$ cat config.mk
export PLATFORM = ihp-sg13g2
export DESIGN_NAME = clock_time_setter_flat
export DESIGN_NICKNAME = d
export VERILOG_FILES = /design/src/rtl/clock_time_setter_if.sv /design/src/rtl/clock_time_setter.sv /design/src/flat_wrapper.sv
export SDC_FILE = /design/constraint.sdc
export NUM_CORES = 1
export LEC_CHECK = 0
export BUFFER_PORTS_ARGS = -buffer_cell sg13g2_buf_2
export CORE_UTILIZATION = 25
export CTS_CLUSTER_DIAMETER = 100
export DETAILED_ROUTE_END_ITERATION = 16
export PLACE_DENSITY_LB_ADDON = 0.15
export SYNTH_ARGS = -nofsm -noshare
export SYNTH_HDL_FRONTEND = slang
export SYNTH_SLANG_ARGS = --single-unit
$ cat constraint.sdc
create_clock -name clk -period 1.63 [get_ports clk]
set_clock_uncertainty 0.2 [all_clocks]
set_input_delay 0.326 -clock clk [delete_from_list [all_inputs] [get_ports clk]]
set_output_delay 0.326 -clock clk [all_outputs]
set_load 0.03 [all_outputs]
$ cat src/rtl/clock_time_setter_if.sv
// Keypad key-event bus between the keypad decoder and the time setter.
//   key_valid : one-cycle strobe per decoded key press
//   key_code  : decoded key (0-9 digits, 10..15 = A, B, C, D, *, #)
// master = keypad decoder (drives), slave = clock_time_setter (receives).
interface clock_time_setter_if;
    logic       key_valid;
    logic [3:0] key_code;

    modport master (output key_valid, output key_code);
    modport slave  (input  key_valid, input  key_code);
endinterface

$ cat src/rtl/clock_time_setter.sv
// Keypad-driven setting controller for the clock time and NUM_ALARMS alarm
// slots. Digits are staged in a 4-nibble buffer, validated against 24-hour
// limits, and committed only when the fourth digit is accepted.
// Ports:
//   clk, rstn      : clock, asynchronous active-low reset
//   key            : keypad event bus (slave side)
//   set_hour/minute: committed time (BCD), time_load pulses on commit
//   alarm_hour/min : packed alarm times, slot k at [8k+7:8k] (BCD)
//   alarm_en       : per-alarm enable, alarm_sel : selected alarm index
//   mode           : 0 idle, 1 edit time, 2 edit alarm
//   digit_idx      : next digit position in edit mode (0 in idle)
//   key_err        : one-cycle pulse when a digit is rejected
module clock_time_setter #(
    parameter int NUM_ALARMS     = 2,
    parameter int TIMEOUT_CYCLES = 50_000_000
) (
    input  logic                    clk,
    input  logic                    rstn,
    clock_time_setter_if.slave      key,
    output logic [7:0]              set_hour,
    output logic [7:0]              set_minute,
    output logic                    time_load,
    output logic [8*NUM_ALARMS-1:0] alarm_hour,
    output logic [8*NUM_ALARMS-1:0] alarm_minute,
    output logic [NUM_ALARMS-1:0]   alarm_en,
    output logic [3:0]              alarm_sel,
    output logic [1:0]              mode,
    output logic [1:0]              digit_idx,
    output logic                    key_err
);
    localparam int             AW            = 8 * NUM_ALARMS;
    localparam int             TW            = $clog2(TIMEOUT_CYCLES);
    localparam logic [TW-1:0]  TMO_LAST      = TW'(TIMEOUT_CYCLES - 1);
    localparam logic [AW-1:0]  ALARM_MIN_RST = AW'(8'h01);
    localparam logic [3:0]     SEL_LAST      = 4'(NUM_ALARMS - 1);

    localparam logic [3:0] KEY_9      = 4'd9;
    localparam logic [3:0] KEY_TIME   = 4'd10;
    localparam logic [3:0] KEY_ALARM  = 4'd11;
    localparam logic [3:0] KEY_NEXT   = 4'd12;
    localparam logic [3:0] KEY_TOGGLE = 4'd13;
    localparam logic [3:0] KEY_CANCEL = 4'd14;

    typedef enum logic [1:0] {
        ST_IDLE  = 2'd0,
        ST_TIME  = 2'd1,
        ST_ALARM = 2'd2
    } state_e;

    state_e          state_q, state_d;
    logic [1:0]      digit_idx_q, digit_idx_d;
    logic [15:0]     buf_q, buf_d;        // d0 at [15:12] ... d3 at [3:0]
    logic [3:0]      target_q, target_d;  // alarm slot latched on edit entry
    logic [TW-1:0]   tmo_q, tmo_d;
    logic [7:0]      set_hour_q, set_hour_d, set_minute_q, set_minute_d;
    logic            time_load_q, time_load_d, key_err_q, key_err_d;
    logic [AW-1:0]   alarm_hour_q, alarm_hour_d, alarm_minute_q, alarm_minute_d;
    logic [NUM_ALARMS-1:0] alarm_en_q, alarm_en_d;
    logic [3:0]      alarm_sel_q, alarm_sel_d;

    logic in_edit_s, is_digit_s, digit_ok_s, accept_s, reject_s, commit_s, abort_s;
    logic idle_key_s;

    // Key decode and 24-hour digit validation for the current position.
    always_comb begin
        is_digit_s = (key.key_code <= KEY_9);
        case (digit_idx_q)
            2'd0: digit_ok_s = (key.key_code <= 4'd2);
            2'd1: begin
                if (buf_q[15:12] == 4'd2) begin
                    digit_ok_s = (key.key_code <= 4'd3);
                end else begin
                    digit_ok_s = (key.key_code <= 4'd9);
                end
            end
            2'd2:    digit_ok_s = (key.key_code <= 4'd5);
            2'd3:    digit_ok_s = (key.key_code <= 4'd9);
            default: digit_ok_s = 1'b0;
        endcase
    end

    assign in_edit_s  = (state_q != ST_IDLE);
    assign idle_key_s = key.key_valid && !in_edit_s;
    assign accept_s   = in_edit_s && key.key_valid && is_digit_s && digit_ok_s;
    assign reject_s   = in_edit_s && key.key_valid && is_digit_s && !digit_ok_s;
    assign commit_s   = accept_s && (digit_idx_q == 2'd3);
    // Cancel and timeout share one abort path; a key in the expiring cycle
    // resets the counter instead of aborting.
    assign abort_s    = in_edit_s &&
                        ((key.key_valid && (key.key_code == KEY_CANCEL)) ||
                         (!key.key_valid && (tmo_q == TMO_LAST)));

    // State register.
    always_ff @(posedge clk or negedge rstn) begin
        if (!rstn) begin
            state_q <= ST_IDLE;
        end else begin
            state_q <= state_d;
        end
    end

    // Next-state logic.
    always_comb begin
        state_d = state_q;
        case (state_q)
            ST_IDLE: begin
                if (idle_key_s && (key.key_code == KEY_TIME)) begin
                    state_d = ST_TIME;
                end else if (idle_key_s && (key.key_code == KEY_ALARM)) begin
                    state_d = ST_ALARM;
                end else begin
                    state_d = ST_IDLE;
                end
            end
            ST_TIME, ST_ALARM: begin
                if (commit_s || abort_s) begin
                    state_d = ST_IDLE;
                end else begin
                    state_d = state_q;
                end
            end
            default: state_d = ST_IDLE;
        endcase
    end

    // Output / datapath next values (registered below).
    always_comb begin
        buf_d          = buf_q;
        target_d       = target_q;
        set_hour_d     = set_hour_q;
        set_minute_d   = set_minute_q;
        alarm_hour_d   = alarm_hour_q;
        alarm_minute_d = alarm_minute_q;
        alarm_en_d     = alarm_en_q;
        alarm_sel_d    = alarm_sel_q;
        time_load_d    = commit_s && (state_q == ST_TIME);
        key_err_d      = reject_s;

        if (state_d == ST_IDLE) begin
            digit_idx_d = 2'd0;
        end else if (accept_s) begin
            digit_idx_d = digit_idx_q + 2'd1;
        end else begin
            digit_idx_d = digit_idx_q;
        end

        if (!in_edit_s || key.key_valid || (state_d == ST_IDLE)) begin
            tmo_d = '0;
        end else begin
            tmo_d = tmo_q + TW'(1);
        end

        // Buffer is discarded whenever the machine is idle.
        if (!in_edit_s) begin
            buf_d = 16'h0000;
        end else if (accept_s) begin
            case (digit_idx_q)
                2'd0:    buf_d[15:12] = key.key_code;
                2'd1:    buf_d[11:8]  = key.key_code;
                2'd2:    buf_d[7:4]   = key.key_code;
                2'd3:    buf_d[3:0]   = key.key_code;
                default: buf_d        = buf_q;
            endcase
        end else begin
            buf_d = buf_q;
        end

        if (idle_key_s && (key.key_code == KEY_ALARM)) begin
            target_d = alarm_sel_q;
        end else begin
            target_d = target_q;
        end

        if (idle_key_s && (key.key_code == KEY_NEXT)) begin
            if (alarm_sel_q >= SEL_LAST) begin
                alarm_sel_d = 4'd0;
            end else begin
                alarm_sel_d = alarm_sel_q + 4'd1;
            end
        end else begin
            alarm_sel_d = alarm_sel_q;
        end

        if (commit_s && (state_q == ST_TIME)) begin
            set_hour_d   = buf_q[15:8];
            set_minute_d = {buf_q[7:4], key.key_code};
        end else begin
            set_hour_d   = set_hour_q;
            set_minute_d = set_minute_q;
        end

        for (int k = 0; k < NUM_ALARMS; k++) begin
            if (commit_s && (state_q == ST_ALARM) && (target_q == 4'(k))) begin
                alarm_hour_d[8*k +: 8]   = buf_q[15:8];
                alarm_minute_d[8*k +: 8] = {buf_q[7:4], key.key_code};
                alarm_en_d[k]            = 1'b1;
            end else if (idle_key_s && (key.key_code == KEY_TOGGLE) &&
                         (alarm_sel_q == 4'(k))) begin
                alarm_en_d[k] = ~alarm_en_q[k];
            end else begin
                alarm_en_d[k] = alarm_en_q[k];
            end
        end
    end

    // Datapath and output registers.
    always_ff @(posedge clk or negedge rstn) begin
        if (!rstn) begin
            digit_idx_q    <= 2'd0;
            buf_q          <= 16'h0000;
            target_q       <= 4'd0;
            tmo_q          <= '0;
            set_hour_q     <= 8'h00;
            set_minute_q   <= 8'h00;
            time_load_q    <= 1'b0;
            key_err_q      <= 1'b0;
            alarm_hour_q   <= '0;
            alarm_minute_q <= ALARM_MIN_RST;
            alarm_en_q     <= '0;
            alarm_sel_q    <= 4'd0;
        end else begin
            digit_idx_q    <= digit_idx_d;
            buf_q          <= buf_d;
            target_q       <= target_d;
            tmo_q          <= tmo_d;
            set_hour_q     <= set_hour_d;
            set_minute_q   <= set_minute_d;
            time_load_q    <= time_load_d;
            key_err_q      <= key_err_d;
            alarm_hour_q   <= alarm_hour_d;
            alarm_minute_q <= alarm_minute_d;
            alarm_en_q     <= alarm_en_d;
            alarm_sel_q    <= alarm_sel_d;
        end
    end

    assign set_hour     = set_hour_q;
    assign set_minute   = set_minute_q;
    assign time_load    = time_load_q;
    assign alarm_hour   = alarm_hour_q;
    assign alarm_minute = alarm_minute_q;
    assign alarm_en     = alarm_en_q;
    assign alarm_sel    = alarm_sel_q;
    assign mode         = state_q;
    assign digit_idx    = digit_idx_q;
    assign key_err      = key_err_q;
endmodule

$ cat src/flat_wrapper.sv
// flat-port wrapper written by rule: the top's interface ports become plain ports
module clock_time_setter_flat 
#(
    parameter int NUM_ALARMS     = 2,
    parameter int TIMEOUT_CYCLES = 50_000_000
)
  (clk, rstn, set_hour, set_minute, time_load, alarm_hour, alarm_minute, alarm_en, alarm_sel, mode, digit_idx, key_err, key_key_valid, key_key_code);
  clock_time_setter_if key_i ();
  input  logic clk;
  input  logic rstn;
  output logic [7:0] set_hour;
  output logic [7:0] set_minute;
  output logic time_load;
  output logic [8*NUM_ALARMS-1:0] alarm_hour;
  output logic [8*NUM_ALARMS-1:0] alarm_minute;
  output logic [NUM_ALARMS-1:0] alarm_en;
  output logic [3:0] alarm_sel;
  output logic [1:0] mode;
  output logic [1:0] digit_idx;
  output logic key_err;
  input wire logic [$bits(key_i.key_valid)-1:0] key_key_valid;
  input wire logic [$bits(key_i.key_code)-1:0] key_key_code;
  assign key_i.key_valid = key_key_valid;
  assign key_i.key_code = key_key_code;
  clock_time_setter #(.NUM_ALARMS(NUM_ALARMS), .TIMEOUT_CYCLES(TIMEOUT_CYCLES)) u_core (.clk(clk), .rstn(rstn), .key(key_i), .set_hour(set_hour), .set_minute(set_minute), .time_load(time_load), .alarm_hour(alarm_hour), .alarm_minute(alarm_minute), .alarm_en(alarm_en), .alarm_sel(alarm_sel), .mode(mode), .digit_idx(digit_idx), .key_err(key_err));
endmodule
# After elaboration in Yosys (flattened, before gate mapping)
# Cells that the tools add are included.
# word_totals
regBits,102
output_inout_bits,60
wordCells,105
# op_classes
add_sub_neg,3
n_lt_le_gt_ge,5
eq_ne,18
mux,20
n_bitwise,2
n_reduce_logical,39
# op_table
op,count
2-to-1 mux 16 bit,2
"adder 26 x 1 -> 26 bit, second input constant",1
"equality test 26 bit, second input constant",1
2-to-1 mux 26 bit,1
"equality test 4 bit, second input constant",5
2-to-1 mux 4 bit,5
logical AND 1 bit,19
2-to-1 mux 2 bit,5
"equality test 4 x 1 -> 1 bit, second input constant",2
"<= comparator 4 x 2 -> 1 bit, second input constant",2
logical NOT 4 bit,2
"!= test 2 bit, second input constant",4
nonzero test 2 bit,4
"equality test 2 bit, second input constant",3
logical NOT 2 bit,3
AND reduction 2 bit,3
2-to-1 mux 1 bit,5
"adder 4 x 1 -> 4 bit, second input constant",1
"equality test 2 x 1 -> 1 bit, second input constant",2
"equality test 4 x 2 -> 1 bit, second input constant",1
">= comparator 4 x 1 -> 1 bit, second input constant",1
"<= comparator 4 x 3 -> 1 bit, second input constant",1
"<= comparator 4 bit, second input constant",1
logical OR 1 bit,4
6 further kinds,9

# Depth between registers and ports, before layout
# Gate-level depths: netlist of the first run.
# logic_depth
depth_word,11
depth_mapped,8

# Worst setup path before layout of the first run
# No wires, ideal clock.
# synth_path
kind,input port to flip-flop
startpoint,input key_key_code[1]
endpoint,"register u_core.alarm_hour_q[7], in the netlist u_core.alarm_hour[7]"
t_arrival_ns,1.277
path_slack_ns,0.031
cell_stages,7
path_cell_list,buf_8 > o21ai_1 > and4_1 > and3_1 > buf_2 > buf_4 > mux2_1
# synth_via
elab_chain_cells,7
# synth_lines
item,line,rtl
from (decl),flat_wrapper.sv:22,input wire logic [$bits(key_i.key_code)-1:0] key_key_code;
<= comparator 4 bit or <= comparator 4 x 2 -> 1 bit (tied branches),-,
2-to-1 mux 1 bit,clock_time_setter.sv:70,if (buf_q[15:12] == 4'd2) begin
case mux 1 bit (4 select lines),clock_time_setter.sv:67,case (digit_idx_q)
logical AND 1 bit *,clock_time_setter.sv:84,assign accept_s = in_edit_s && key.key_valid && is_digit_s && digit_ok_s;
logical AND 1 bit *,clock_time_setter.sv:86,assign commit_s = accept_s && (digit_idx_q == 2'd3);
logical AND 1 bit * (2 in a row),clock_time_setter.sv:193,if (commit_s && (state_q == ST_ALARM) && (target_q == 4'(k))) begin
to (signal assigned),clock_time_setter.sv:230,alarm_hour_q <= alarm_hour_d;
to (decl),clock_time_setter.sv:57,"logic [AW-1:0] alarm_hour_q, alarm_hour_d, alarm_minute_q, alarm_minute_d;"
# Every way passes the cells marked *; elsewhere a longest branch is shown, timed or not.
# A chain may end at the register's enable or synchronous reset.

# Worst setup path in the final report of the first run
# layout_path
startpoint,"register u_core.state_q[1], in the netlist u_core.mode[1]"
endpoint,"register u_core.alarm_minute_q[10], in the netlist u_core.alarm_minute[10]"
# layout_via
elab_chain_cells,7
# layout_lines
item,line,rtl
from (decl),clock_time_setter.sv:50,"state_e state_q, state_d;"
from (signal assigned),clock_time_setter.sv:98,state_q <= state_d;
nonzero test 2 bit,clock_time_setter.sv:82,assign in_edit_s = (state_q != ST_IDLE);
logical AND 1 bit (3 in a row),clock_time_setter.sv:84,
logical AND 1 bit,clock_time_setter.sv:86,
logical AND 1 bit * (2 in a row),clock_time_setter.sv:193,
to (signal assigned),clock_time_setter.sv:231,alarm_minute_q <= alarm_minute_d;
to (decl),clock_time_setter.sv:57,
# Marked as above.

==> load_flow_metrics.sql, run 1 <==
INSERT INTO impl_metrics (metric_group, metric, value, unit) VALUES
('global_route', 'grt_antenna_before_repair', '0', ''),
('synth', 'synth-seq-area-share', '60.65', '%'),
('worst_setup_path', 'crit_path_top_delay_cell', 'dfrbpq_1', ''),
('placement', 'placement.io_buffers', '63', ''),
('worst_setup_path', 'worst_path_bufs_invs', '2', ''),
('timing', 'finalWorstPathRequiredPeriod', '1.474', 'ns'),
('power', 'total_leakage_power', '1373', 'nW'),
('drt', 'totalWireLength', '15.27', 'mm'),
('final_layout', 'area_growth', '22.41', '%'),
('worst_setup_path', 'timing.critical_path.from_type', 'register', ''),
('drt', 'drt_first_pass_iters', '4', ''),
('floorplan', 'ioPinCount', '67', ''),
('floorplan', 'placeableCoreArea', '30550', 'um^2'),
('synth', 'synth_area_leaders', 'dfrbpq_1 (61%), mux2_1 (11%), xor2_1 (3.2%)', ''),
('worst_setup_path', 'timing.critical_path.fanout_max', '7', ''),
('final_layout', 'final.fill_count', '1975', ''),
('floorplan', 'tap-cell-count', '0', ''),
('drt', 'routedLengthmetal2', '8.021', 'mm'),
('timing', 'report.final.setup_viol', '0', ''),
('clock_tree', 'postCtsHoldBufs', '0', ''),
('drt', 'route.antenna.remaining_nets', '0', ''),
('clock_tree', 'htree_levels', '4', ''),
('flow_run', 'max_cap_violations', '0', ''),
('synth', 'syn_area', '7755', 'um^2'),
('power', 'sequentialPowerShare', '56.6', '%'),
('drt', 'detailroute.wirelength.metal3', '7.000', 'mm'),
('timing', 'timing.setup.tns', '0', 'ns'),
('drt', 'routedWlPerCell', '30.59', 'um'),
('drt', 'drc', '0', ''),
('placement', 'detailed_place_hpwl', '11.83', 'mm'),
('synth', 'synth_top_cell_area_share', '60.65', '%'),
('synth', 'yosys.area.top_type', 'dfrbpq_1', ''),
('timing', 'min_period_over_period', '90.44', '%'),
('clock_tree', 'post_cts_resize_count', '0', ''),
('synth', 'postSynth.topFlopCell', 'dfrbpq_1', ''),
('power', 'sw_frac_of_total', '17.02', '%'),
('global_route', 'grt_overflow_total', '0', ''),
('timing', 'drv_fanout', '1', ''),
('floorplan', 'die_h', '211.1', 'um'),
('synth', 'synthesis.instances', '374', ''),
('worst_setup_path', 'reg2reg_setup_slack', '0.16', 'ns'),
('power', 'power_switching', '0.001005', 'W'),
('global_route', 'grt_pass1_wl', '23.20', 'mm'),
('status', 'failed_checks', 'max-fanout violations', ''),
('floorplan', 'floorplan.initialDensity', '25.39', '%'),
('clock_tree', 'worst_skew_pair.late_latency', '0.30', 'ns'),
('clock_tree', 'clk_pin_slew', '0.03', 'ns'),
('global_route', 'global_route.usage.total', '4.697', '%'),
('placement', 'finalWeightedCongestion', '0.4612', ''),
('timing', 'timing.final.hold_violations', '0', ''),
('worst_setup_path', 'timing_worst_setup_path_type', 'register to register', ''),
('global_route', 'grt_start_max_net_pins', '17', ''),
('worst_setup_path', 'critical-path-max-stage-delay', '0.25', 'ns'),
('final_layout', 'fraction_of_final_layout_cells_sized_beyond_drive_strength_1', '19.84', '%'),
('drt', 'vias_per_cell', '6.012', ''),
('global_route', 'vias_in_the_first_global_route', '3256', ''),
('clock_tree', 'post-cts-setup-buffer-count', '0', ''),
('status', 'outcome', 'complete, but fails checks', ''),
('power', 'power.clock.fraction', '36.7', '%'),
('drt', 'drt-initial-drc-count', '118', ''),
('floorplan', 'row_count', '46', ''),
('clock_tree', 'cts.path.max_buffers', '2', ''),
('floorplan', 'floorplan.die_area', '44570', 'um^2'),
('synth', 'per_instance_average_area_after_synthesis', '20.73', 'um^2'),
('clock_tree', 'cts.sink_count', '96', ''),
('worst_setup_path', 'critical_path_arrival', '1.44', 'ns'),
('worst_setup_path', 'req_time_crit_path', '1.59', 'ns'),
('drt', 'wl_metal4', '242', 'um'),
('synth', 'synth.lib_cells_used.distinct', '30', ''),
('timing', 'final_worst_setup_slack', '0.1559', 'ns'),
('placement', 'post-place-ws', '-0.02411', 'ns');
-- power by group through the flow --
stage / clock, W / combinational [W] / sequential [W]
floorplan: 0 / 0.000172 / 0.00341
global placement: 0 / 0.000407 / 0.00338
detailed placement: 0 / 0.000408 / 0.00338
CTS: 0.00221 / 0.000410 / 0.00335
global route: 0.00229 / 0.000448 / 0.00335
finish: 0.00217 / 0.000397 / 0.00335
-- worst reg2reg max path, stage delays in order, from the launching register on --
cell      delay [ns]
dfrbpq_1        0.25
or2_1           0.19
and4_1          0.23
nand3_1         0.13
buf_4           0.12
buf_1           0.11
o21ai_1         0.11
-- cells by family (layout without fill, tap and decap cells) --
group / count (synthesis) / count (layout) / share of synthesized area [%]
compound gates: 31 / 31 / 3.720
xor+xnor: 24 / 24 / 4.492
buf+inv: 31 / 154 / 3.088
flops: 96 / 96 / 60.65
mux: 46 / 46 / 10.76
other cells: 1 / 3 / 0.09359
simple gates: 145 / 145 / 17.20
-- layer usage --
layer / global-route usage (%) / part of all wire [%] / up-vias
Metal2: 11.37 / 53 / 1361
Metal4: 0 / 1.6 / 0
Metal3: 7.778 / 46 / 19
Metal1: - / - / 1620
Metal5: 0 / 0 / -
-- path summary, 6_finish.rpt --
check	from	endpoint	cells past startpoint
worst max-delay path	u_core.mode[1]$_DFF_PN0_	u_core.alarm_minute[10]$_DFFE_PN0P_	6
worst min-delay path	key_key_code[2]	u_core.alarm_minute[2]$_DFFE_PN0P_	2
worst max register to register	u_core.mode[1]$_DFF_PN0_	u_core.alarm_minute[10]$_DFFE_PN0P_	6
worst min register to register	u_core.alarm_minute[11]$_DFFE_PN0P_	u_core.alarm_minute[11]$_DFFE_PN0P_	2
max in group asynchronous	rstn	u_core.set_minute[2]$_DFFE_PN0P_	3
min in group asynchronous	rstn	u_core.buf_q[15]$_DFFE_PN0P_	2
-- synth_stat cells, types with 4 or more instances --
master	number
or3_1	4
buf_1	11
nor2_1	29
nand2_1	27
a21oi_1	13
nor4_1	6
nor3_1	7
and2_1	17
and3_1	5
nand3_1	17
xor2_1	17
and4_1	6
inv_1	13
dfrbpq_1	96
mux2_1	46
or2_1	4
o21ai_1	16
xnor2_1	7
nand3b_1	4
buf_2	4
nand2b_1	6
nand4_1	9
-- placed cells by master, fill, tap and decap left out --
cell	Yosys	layout
dfrbpq_1	96	96
buf_2	4	70
mux2_1	46	46
buf_1	11	43
nor2_1	29	29
nand2_1	27	27
and2_1	17	17
nand3_1	17	17
xor2_1	17	17
o21ai_1	16	16
buf_16	0	16
inv_1	13	13
a21oi_1	13	13
nand4_1	9	9
nor3_1	7	7
xnor2_1	7	7
buf_4	2	7
and4_1	6	6
nor4_1	6	6
nand2b_1	6	6
and3_1	5	5
buf_8	1	5
or2_1	4	4
nand3b_1	4	4
or3_1	4	4
tielo	1	3
nor2b_1	2	2
or4_1	1	1
nor3_2	1	1
a22oi_1	1	1
a221oi_1	1	1
-- stage by stage --
step	hold slack [ns]	power [W]	instances	instance area (um^2)
finish	0.03762	0.005908	499	9493
CTS	0.01635	0.005968	499	9493
global placement	0.08112	0.003782	482	8744
detailed placement	0.08115	0.003785	482	8744
global route	0.02001	0.006093	499	9493
floorplan	0.07939	0.003581	376	7769
-- layout make-up --
cell class	count	area (um^2)	area share, %
sequential	96	4703	49.54
multi-input combinational	246	2805	29.55
timing repair buffer	124	1143	12.04
clock buffer	17	749.3	7.894
inverter	13	70.76	0.7454
tie	3	21.77	0.2294
-- registers in the layout, summed over array words and instances, names as in the netlist, 2 cells and up --
name                 flops
u_core.tmo_q            26
u_core.digit_idx         2
u_core.alarm_minute     16
u_core.buf_q            12
u_core.mode              2
u_core.set_hour          8
u_core.alarm_en          2
u_core.set_minute        8
u_core.alarm_hour       16
Power figures use the tool's default switching activity.
==> inputs of run 2 (changes only) <==
--- a/config.mk
+++ b/config.mk
@@ -6,7 +6,7 @@
 export NUM_CORES = 1
 export LEC_CHECK = 0
 export BUFFER_PORTS_ARGS = -buffer_cell sg13g2_buf_2
-export CORE_UTILIZATION = 25
+export CORE_UTILIZATION = 39
 export CTS_CLUSTER_DIAMETER = 100
 export DETAILED_ROUTE_END_ITERATION = 16
 export PLACE_DENSITY_LB_ADDON = 0.15
==> run 2 against run 1 <==
- the flow still finishes with violations (max-fanout violations)
- routed wire length decreased by 9.7%
- register-to-register slack about the same
- power shrank 0.49%
- sequential power about the same
- highest routed layer unchanged
- via count up 1.4%
- global-route usage grew 1.5 points
- largest cell class unchanged
- critical path depth up 1
- die area down 30%
- combinational power rose by 3%
==> load_flow_metrics.sql, run 2 (synthesis results as in run 1) <==
INSERT INTO impl_metrics (metric_group, metric, value, unit) VALUES
('worst_setup_path', 'timing_worst_setup_path_type', 'register to register', ''),
('min_path', 'worst_hold_path.num_cells', '2', ''),
('worst_setup_path', 'crit_end', 'u_core.buf_q[9]$_DFFE_PN0P_', ''),
('floorplan', 'ioPinCount', '67', ''),
('timing', 'report.final.slew_viol_count', '0', ''),
('global_route', 'vias_in_the_first_global_route', '3236', ''),
('floorplan', 'die_h', '176.0', 'um'),
('global_route', 'global_route.usage.total', '6.188', '%'),
('drt', 'routedWlPerCell', '27.40', 'um'),
('final_layout', 'fraction_of_final_layout_cells_sized_beyond_drive_strength_1', '18.89', '%'),
('drt', 'drt-initial-drc-count', '214', ''),
('timing', 'rsz0062_at_grt', 'no', ''),
('final_layout', 'final_util', '49.63', '%'),
('status', 'failed_checks', 'max-fanout violations', ''),
('worst_setup_path', 'timing.critical_path.fanout_max', '8', ''),
('floorplan', 'floorplan.initialDensity', '40.52', '%'),
('placement', 'detailed_place_hpwl', '10.85', 'mm'),
('floorplan', 'die-width', '176.0', 'um'),
('drt', 'vias_per_cell', '6.046', ''),
('drt', 'drt_first_pass_iters', '4', ''),
('min_path', 'hold_path.class', 'input port to register', ''),
('floorplan', 'floorplan.die_area', '30980', 'um^2'),
('timing', 'min_period_over_period', '89.75', '%'),
('clock_tree', 'postCtsHoldBufs', '0', ''),
('worst_setup_path', 'rr_worst_depth', '7', ''),
('final_layout', 'layout.cells.most_common', 'dfrbpq_1', ''),
('clock_tree', 'cts.path.max_buffers', '2', ''),
('drt', 'drc', '0', ''),
('drt', 'vias', '3041', ''),
('final_layout', 'regMostFlops', 'u_core.tmo_q', ''),
('power', 'total_leakage_power', '658.8', 'nW'),
('timing', 'holdWs', '0.07039', 'ns'),
('placement', 'finalWeightedCongestion', '0.4569', ''),
('drt', 'totalWireLength', '13.78', 'mm'),
('global_route', 'grt_start_max_net_pins', '17', ''),
('worst_setup_path', 'regToRegStartpoint', 'u_core.digit_idx[1]$_DFFE_PN0P_', ''),
('worst_setup_path', 'r2r_end', 'u_core.buf_q[9]$_DFFE_PN0P_', ''),
('clock_tree', 'cts_made_buffers', '17', ''),
('final_layout', 'layout.nets', '512', ''),
('floorplan', 'tap-cell-count', '0', ''),
('timing', 'finalWorstPathRequiredPeriod', '1.463', 'ns'),
('final_layout', 'area_growth', '22.48', '%'),
('timing', 'timing.max_slew.rel_slack', '90.55', '%'),
('timing', 'worst-slew-pin-transition', '0.2370', 'ns'),
('final_layout', 'design_area', '9498', 'um^2'),
('clock_tree', 'cts.sink_count', '96', ''),
('clock_tree', 'post-cts-setup-buffer-count', '0', ''),
('worst_setup_path', 'reg2reg_setup_slack', '0.17', 'ns'),
('global_route', 'grt_antenna_before_repair', '0', ''),
('clock_tree', 'htree_levels', '4', ''),
('placement', 'placed_area', '8749', 'um^2'),
('clock_tree', 'worst_skew_pair.late_latency', '0.29', 'ns'),
('worst_setup_path', 'req_time_crit_path', '1.59', 'ns'),
('final_layout', 'num_antenna_cells', '0', ''),
('min_path', 'hold_path.startpoint', 'key_key_code[2]', ''),
('timing', 'timing.fmax', '0.6836', 'GHz'),
('clock_tree', 'cts_tree', 'built', ''),
('clock_tree', 'clk_pin_slew', '0.03', 'ns'),
('floorplan', 'row_count', '36', ''),
('placement', 'placement.io_buffers', '63', ''),
('worst_setup_path', 'crit_path_start', 'u_core.digit_idx[1]$_DFFE_PN0P_', ''),
('worst_setup_path', 'critical_path_arrival', '1.43', 'ns'),
('timing', 'timing.final.hold_violations', '0', ''),
('power', 'vdd.ir_drop.worst', '5.147', 'mV'),
('drt', 'route.antenna.remaining_nets', '0', ''),
('timing', 'report.final.setup_viol', '0', ''),
('final_layout', 'largest_register_ff_count', '26', ''),
('global_route', 'grt_pass1_wl', '21.72', 'mm'),
('final_layout', 'mostFrequentLayoutCells', 'dfrbpq_1 (96), buf_2 (69), buf_1 (51)', ''),
('power', 'power.density_cell_area', '619.0', 'nW/um^2'),
('flow_run', 'max_cap_violations', '0', ''),
('worst_setup_path', 'critPathCaptureType', 'register', ''),
('worst_setup_path', 'timing.critical_path.from_type', 'register', ''),
('timing', 'drv_fanout', '1', ''),
('timing', 'timing.setup.tns', '0', 'ns'),
('floorplan', 'placeableCoreArea', '19140', 'um^2'),
('clock_tree', 'cts_root_buffer', 'buf_8', ''),
('clock_tree', 'post_cts_resize_count', '0', ''),
('global_route', 'grt_overflow_total', '0', ''),
('status', 'outcome', 'complete, but fails checks', '');
-- run 2: worst min path at each step --
stage | to | slack [ns]
2_1_floorplan | u_core.buf_q[7]$_DFFE_PN0P_ | 0.08
3_3_place_gp | u_core.alarm_minute[10]$_DFFE_PN0P_ | 0.07
4_1_cts | u_core.alarm_minute[2]$_DFFE_PN0P_ | 0.05
3_5_place_dp | u_core.alarm_minute[10]$_DFFE_PN0P_ | 0.08
5_1_grt | u_core.alarm_minute[2]$_DFFE_PN0P_ | 0.06
6_report | u_core.alarm_minute[2]$_DFFE_PN0P_ | 0.07
-- run 2: per-layer routing --
layer | wire length, um | global-route usage, %
Metal3 | 6261 | 10.11
Metal5 | 0 | 0
Metal4 | 154 | 0
Metal2 | 7368 | 15.17
-- run 2: where the power goes --
group          total, W  internal, W  switching, W
Combinational  0.000409     0.000150      0.000259
Clock           0.00214      0.00147      0.000674
Sequential      0.00333      0.00329     0.0000388
Total           0.00588      0.00491      0.000972
-- run 2: metrics by stage --
stage / std cells / power (W) / setup WS, ns
2_1_floorplan: 376 / 0.003581 / 0.03058
3_3_place_gp: 486 / 0.003768 / 0.06171
3_5_place_dp: 486 / 0.003773 / -0.007909
4_1_cts: 503 / 0.005926 / 0.1592
5_1_grt: 503 / 0.006052 / 0.04315
6_report: 503 / 0.005879 / 0.1671
-- run 2: cell type report --
| class | instances | area (um^2) |
|---|---|---|
| repair buffers | 128 | 1149 |
| clock buffers | 17 | 749.3 |
| flip-flops and latches | 96 | 4703 |
| fillers | 1089 | 9640 |
| multi-input cells | 246 | 2805 |
| tie cells | 3 | 21.77 |
| inverters | 13 | 70.76 |
-- run 2: critical path: stages (launching register included) --
cell and delay, ns:
dfrbpq_1 0.24, nand2b_1 0.09, a221oi_1 0.23, buf_1 0.14, o21ai_1 0.10, buf_2 0.13, or3_1 0.14, a21oi_1 0.06
==> inputs of run 3 (changes only) <==
--- a/config.mk
+++ b/config.mk
@@ -6,7 +6,7 @@
 export NUM_CORES = 1
 export LEC_CHECK = 0
 export BUFFER_PORTS_ARGS = -buffer_cell sg13g2_buf_2
-export CORE_UTILIZATION = 39
+export CORE_UTILIZATION = 35
 export CTS_CLUSTER_DIAMETER = 100
 export DETAILED_ROUTE_END_ITERATION = 16
 export PLACE_DENSITY_LB_ADDON = 0.15
==> constraint.sdc (replaced) <==
create_clock -name clk -period 1.55 [get_ports clk]
set_clock_uncertainty 0.2 [all_clocks]
set_input_delay 0.31 -clock clk [delete_from_list [all_inputs] [get_ports clk]]
set_output_delay 0.31 -clock clk [all_outputs]
set_load 0.03 [all_outputs]
==> run 3 against run 2 <==
- the flow still finishes with violations (max-fanout violations)
- register-to-register slack worse by 0.09 ns
- clock power increased by 6%
- non-clock buffer count rose by 14
- critical path depth stayed put
- critical endpoint is now u_core.buf_q[8]$_DFFE_PN0P_
==> load_flow_metrics.sql, run 3 (synthesis results as in run 1) <==
INSERT INTO impl_metrics (metric_group, metric, value, unit) VALUES
('worst_setup_path', 'crit_end', 'u_core.buf_q[8]$_DFFE_PN0P_', ''),
('global_route', 'grt_start_max_net_pins', '17', ''),
('clock_tree', 'clk_pin_slew', '0.03', 'ns'),
('global_route', 'global_route.usage.total', '5.833', '%'),
('global_route', 'grt_overflow_total', '0', ''),
('worst_setup_path', 'reg2reg_setup_slack', '0.08', 'ns'),
('clock_tree', 'cts.sink_count', '96', ''),
('timing', 'worst-slew-pin-transition', '0.3147', 'ns'),
('status', 'outcome', 'complete, but fails checks', ''),
('final_layout', 'area_growth', '24.40', '%'),
('clock_tree', 'cts_made_buffers', '17', ''),
('drt', 'vias_per_cell', '5.915', ''),
('worst_setup_path', 'req_time_crit_path', '1.52', 'ns'),
('floorplan', 'tap-cell-count', '0', ''),
('worst_setup_path', 'timing_worst_setup_path_type', 'register to register', ''),
('power', 'finalPower', '0.006194', 'W'),
('worst_setup_path', 'crit_path_top_delay_cell', 'dfrbpq_1', ''),
('final_layout', 'layout.cells.most_common', 'dfrbpq_1', ''),
('final_layout', 'num_antenna_cells', '0', ''),
('floorplan', 'row_count', '39', ''),
('clock_tree', 'cts_root_buffer', 'buf_8', ''),
('drt', 'routedWlPerCell', '26.84', 'um'),
('drt', 'vias', '3058', ''),
('drt', 'topRoutingLayerUsed', 'Metal4', ''),
('floorplan', 'die-width', '183.9', 'um'),
('placement', 'detailed_place_hpwl', '10.77', 'mm'),
('timing', 'report.final.setup_viol', '0', ''),
('final_layout', 'fraction_of_final_layout_cells_sized_beyond_drive_strength_1', '19.73', '%'),
('clock_tree', 'cts.path.max_buffers', '2', ''),
('timing', 'drv_fanout', '1', ''),
('timing', 'finalWorstPathRequiredPeriod', '1.473', 'ns'),
('final_layout', 'largest_register_ff_count', '26', ''),
('drt', 'routedLengthmetal2', '7.445', 'mm'),
('worst_setup_path', 'regToRegStartpoint', 'u_core.mode[0]$_DFF_PN0_', ''),
('timing', 'timing.max_slew.rel_slack', '87.45', '%'),
('worst_setup_path', 'timing.critical_path.fanout_max', '8', ''),
('worst_setup_path', 'critical-path-max-stage-delay', '0.25', 'ns'),
('final_layout', 'mostFrequentLayoutCells', 'dfrbpq_1 (96), buf_2 (72), buf_1 (61)', ''),
('timing', 'timing.final.hold_violations', '0', ''),
('drt', 'drt_first_pass_iters', '4', ''),
('final_layout', 'final-seq-area', '4703', 'um^2'),
('worst_setup_path', 'cell_chain_critical_path', 'or2_2 -> buf_1 -> and4_1 -> o21ai_1 -> buf_4 -> or3_1 -> a21oi_1', ''),
('timing', 'report.final.slew_viol_count', '0', ''),
('status', 'failed_checks', 'max-fanout violations', ''),
('worst_setup_path', 'crit_path_start', 'u_core.mode[0]$_DFF_PN0_', ''),
('placement', 'placement.io_buffers', '63', ''),
('placement', 'post-place-ws', '-0.05432', 'ns'),
('worst_setup_path', 'critical_path_arrival', '1.44', 'ns'),
('global_route', 'grt_antenna_before_repair', '0', ''),
('worst_setup_path', 'rr_worst_depth', '7', ''),
('final_layout', 'final.fill_count', '1289', ''),
('placement', 'placed_area', '8834', 'um^2'),
('placement', 'finalWeightedCongestion', '0.4465', ''),
('floorplan', 'floorplan.initialDensity', '35.47', '%'),
('final_layout', 'design_area', '9647', 'um^2'),
('power', 'total_leakage_power', '824.4', 'nW'),
('clock_tree', 'cts_tree', 'built', ''),
('drt', 'drc', '0', ''),
('drt', 'drt-initial-drc-count', '101', ''),
('worst_setup_path', 'r2r_end', 'u_core.buf_q[8]$_DFFE_PN0P_', ''),
('final_layout', 'final_util', '44.12', '%'),
('drt', 'detailroute.wirelength.metal3', '6.252', 'mm'),
('drt', 'totalWireLength', '13.88', 'mm'),
('floorplan', 'die_h', '183.9', 'um'),
('power', 'vdd.ir_drop.worst', '4.239', 'mV'),
('floorplan', 'floorplan.die_area', '33800', 'um^2'),
('worst_setup_path', 'timing.critical_path.from_type', 'register', ''),
('final_layout', 'regMostFlops', 'u_core.tmo_q', ''),
('worst_setup_path', 'critPathCaptureType', 'register', ''),
('floorplan', 'placeableCoreArea', '21870', 'um^2'),
('global_route', 'vias_in_the_first_global_route', '3221', ''),
('clock_tree', 'worst_skew_pair.late_latency', '0.31', 'ns'),
('power', 'power.density_cell_area', '642.1', 'nW/um^2'),
('timing', 'min_period_over_period', '95.01', '%'),
('drt', 'route.antenna.remaining_nets', '0', ''),
('min_path', 'hold_path.class', 'register to register', ''),
('timing', 'final_worst_setup_slack', '0.07738', 'ns'),
('final_layout', 'layout.nets', '526', ''),
('timing', 'rsz0062_at_grt', 'no', ''),
('drt', 'wl_metal4', '179', 'um'),
('final_layout', 'area_taken_by_multi_input_logic_gates', '2829', 'um^2'),
('global_route', 'grt_pass1_wl', '21.94', 'mm'),
('flow_run', 'max_cap_violations', '0', ''),
('floorplan', 'ioPinCount', '67', ''),
('clock_tree', 'htree_levels', '4', ''),
('timing', 'timing.fmax', '0.6791', 'GHz');
-- run 3: final cells by class --
type                    instances  share of cell area, %
clock buffers                  17                  7.768
inverters                      13                 0.7335
flip-flops and latches         96                  48.75
multi-input cells             246                  29.32
repair buffers                142                  13.20
tie cells                       3                 0.2257
-- run 3: worst min path at each step --
stage                                        start  cells after the start                                  end
3_3_place_gp   u_core.alarm_minute[11]$_DFFE_PN0P_                      2  u_core.alarm_minute[11]$_DFFE_PN0P_
6_report          u_core.set_minute[2]$_DFFE_PN0P_                      2     u_core.set_minute[2]$_DFFE_PN0P_
2_1_floorplan          u_core.buf_q[7]$_DFFE_PN0P_                      1          u_core.buf_q[7]$_DFFE_PN0P_
5_1_grt                            key_key_code[1]                      3   u_core.alarm_minute[1]$_DFFE_PN0P_
4_1_cts           u_core.set_minute[2]$_DFFE_PN0P_                      2     u_core.set_minute[2]$_DFFE_PN0P_
3_5_place_dp      u_core.set_minute[2]$_DFFE_PN0P_                      2     u_core.set_minute[2]$_DFFE_PN0P_
-- run 3: report_power, final --
| group | internal (W) | switching [W] |
|---|---|---|
| Combinational | 0.000160 | 0.000268 |
| Clock | 0.00154 | 0.000712 |
| Sequential | 0.00346 | 0.0000490 |
| Total | 0.00516 | 0.00103 |
-- run 3: per-stage QoR --
step                      TNS [ns]  std cells  hold slack (ns)
after global placement      -1.065        496          0.07488
after CTS                        0        514          0.08649
after floorplan           -0.03009        376          0.07939
after global routing             0        517          0.08910
final                            0        517          0.08601
after detailed placement   -0.9257        496          0.07761
-- run 3: timing repair --
item,in CTS,in global routing
gates resized for setup,0,4
setup buffers,0,3
hold endpoints to repair,1,0
hold buffers,1,0
setup endpoints to repair,0,10
-- run 3: layer usage --
metal	vias to the layer above	global-route usage (%)
Metal3	39	9.371
Metal2	1364	14.44
Metal4	0	0.05329
Metal5	-	0
Metal1	1655	-
-- run 3: critical path: cells and delay by family, from the launching register on --
family	cells	cell delay (ns)
and+or+nand+nor	3	0.47
DFF	1	0.25
buffers and inverters	2	0.25
AOI/OAI and AO/OA	2	0.19
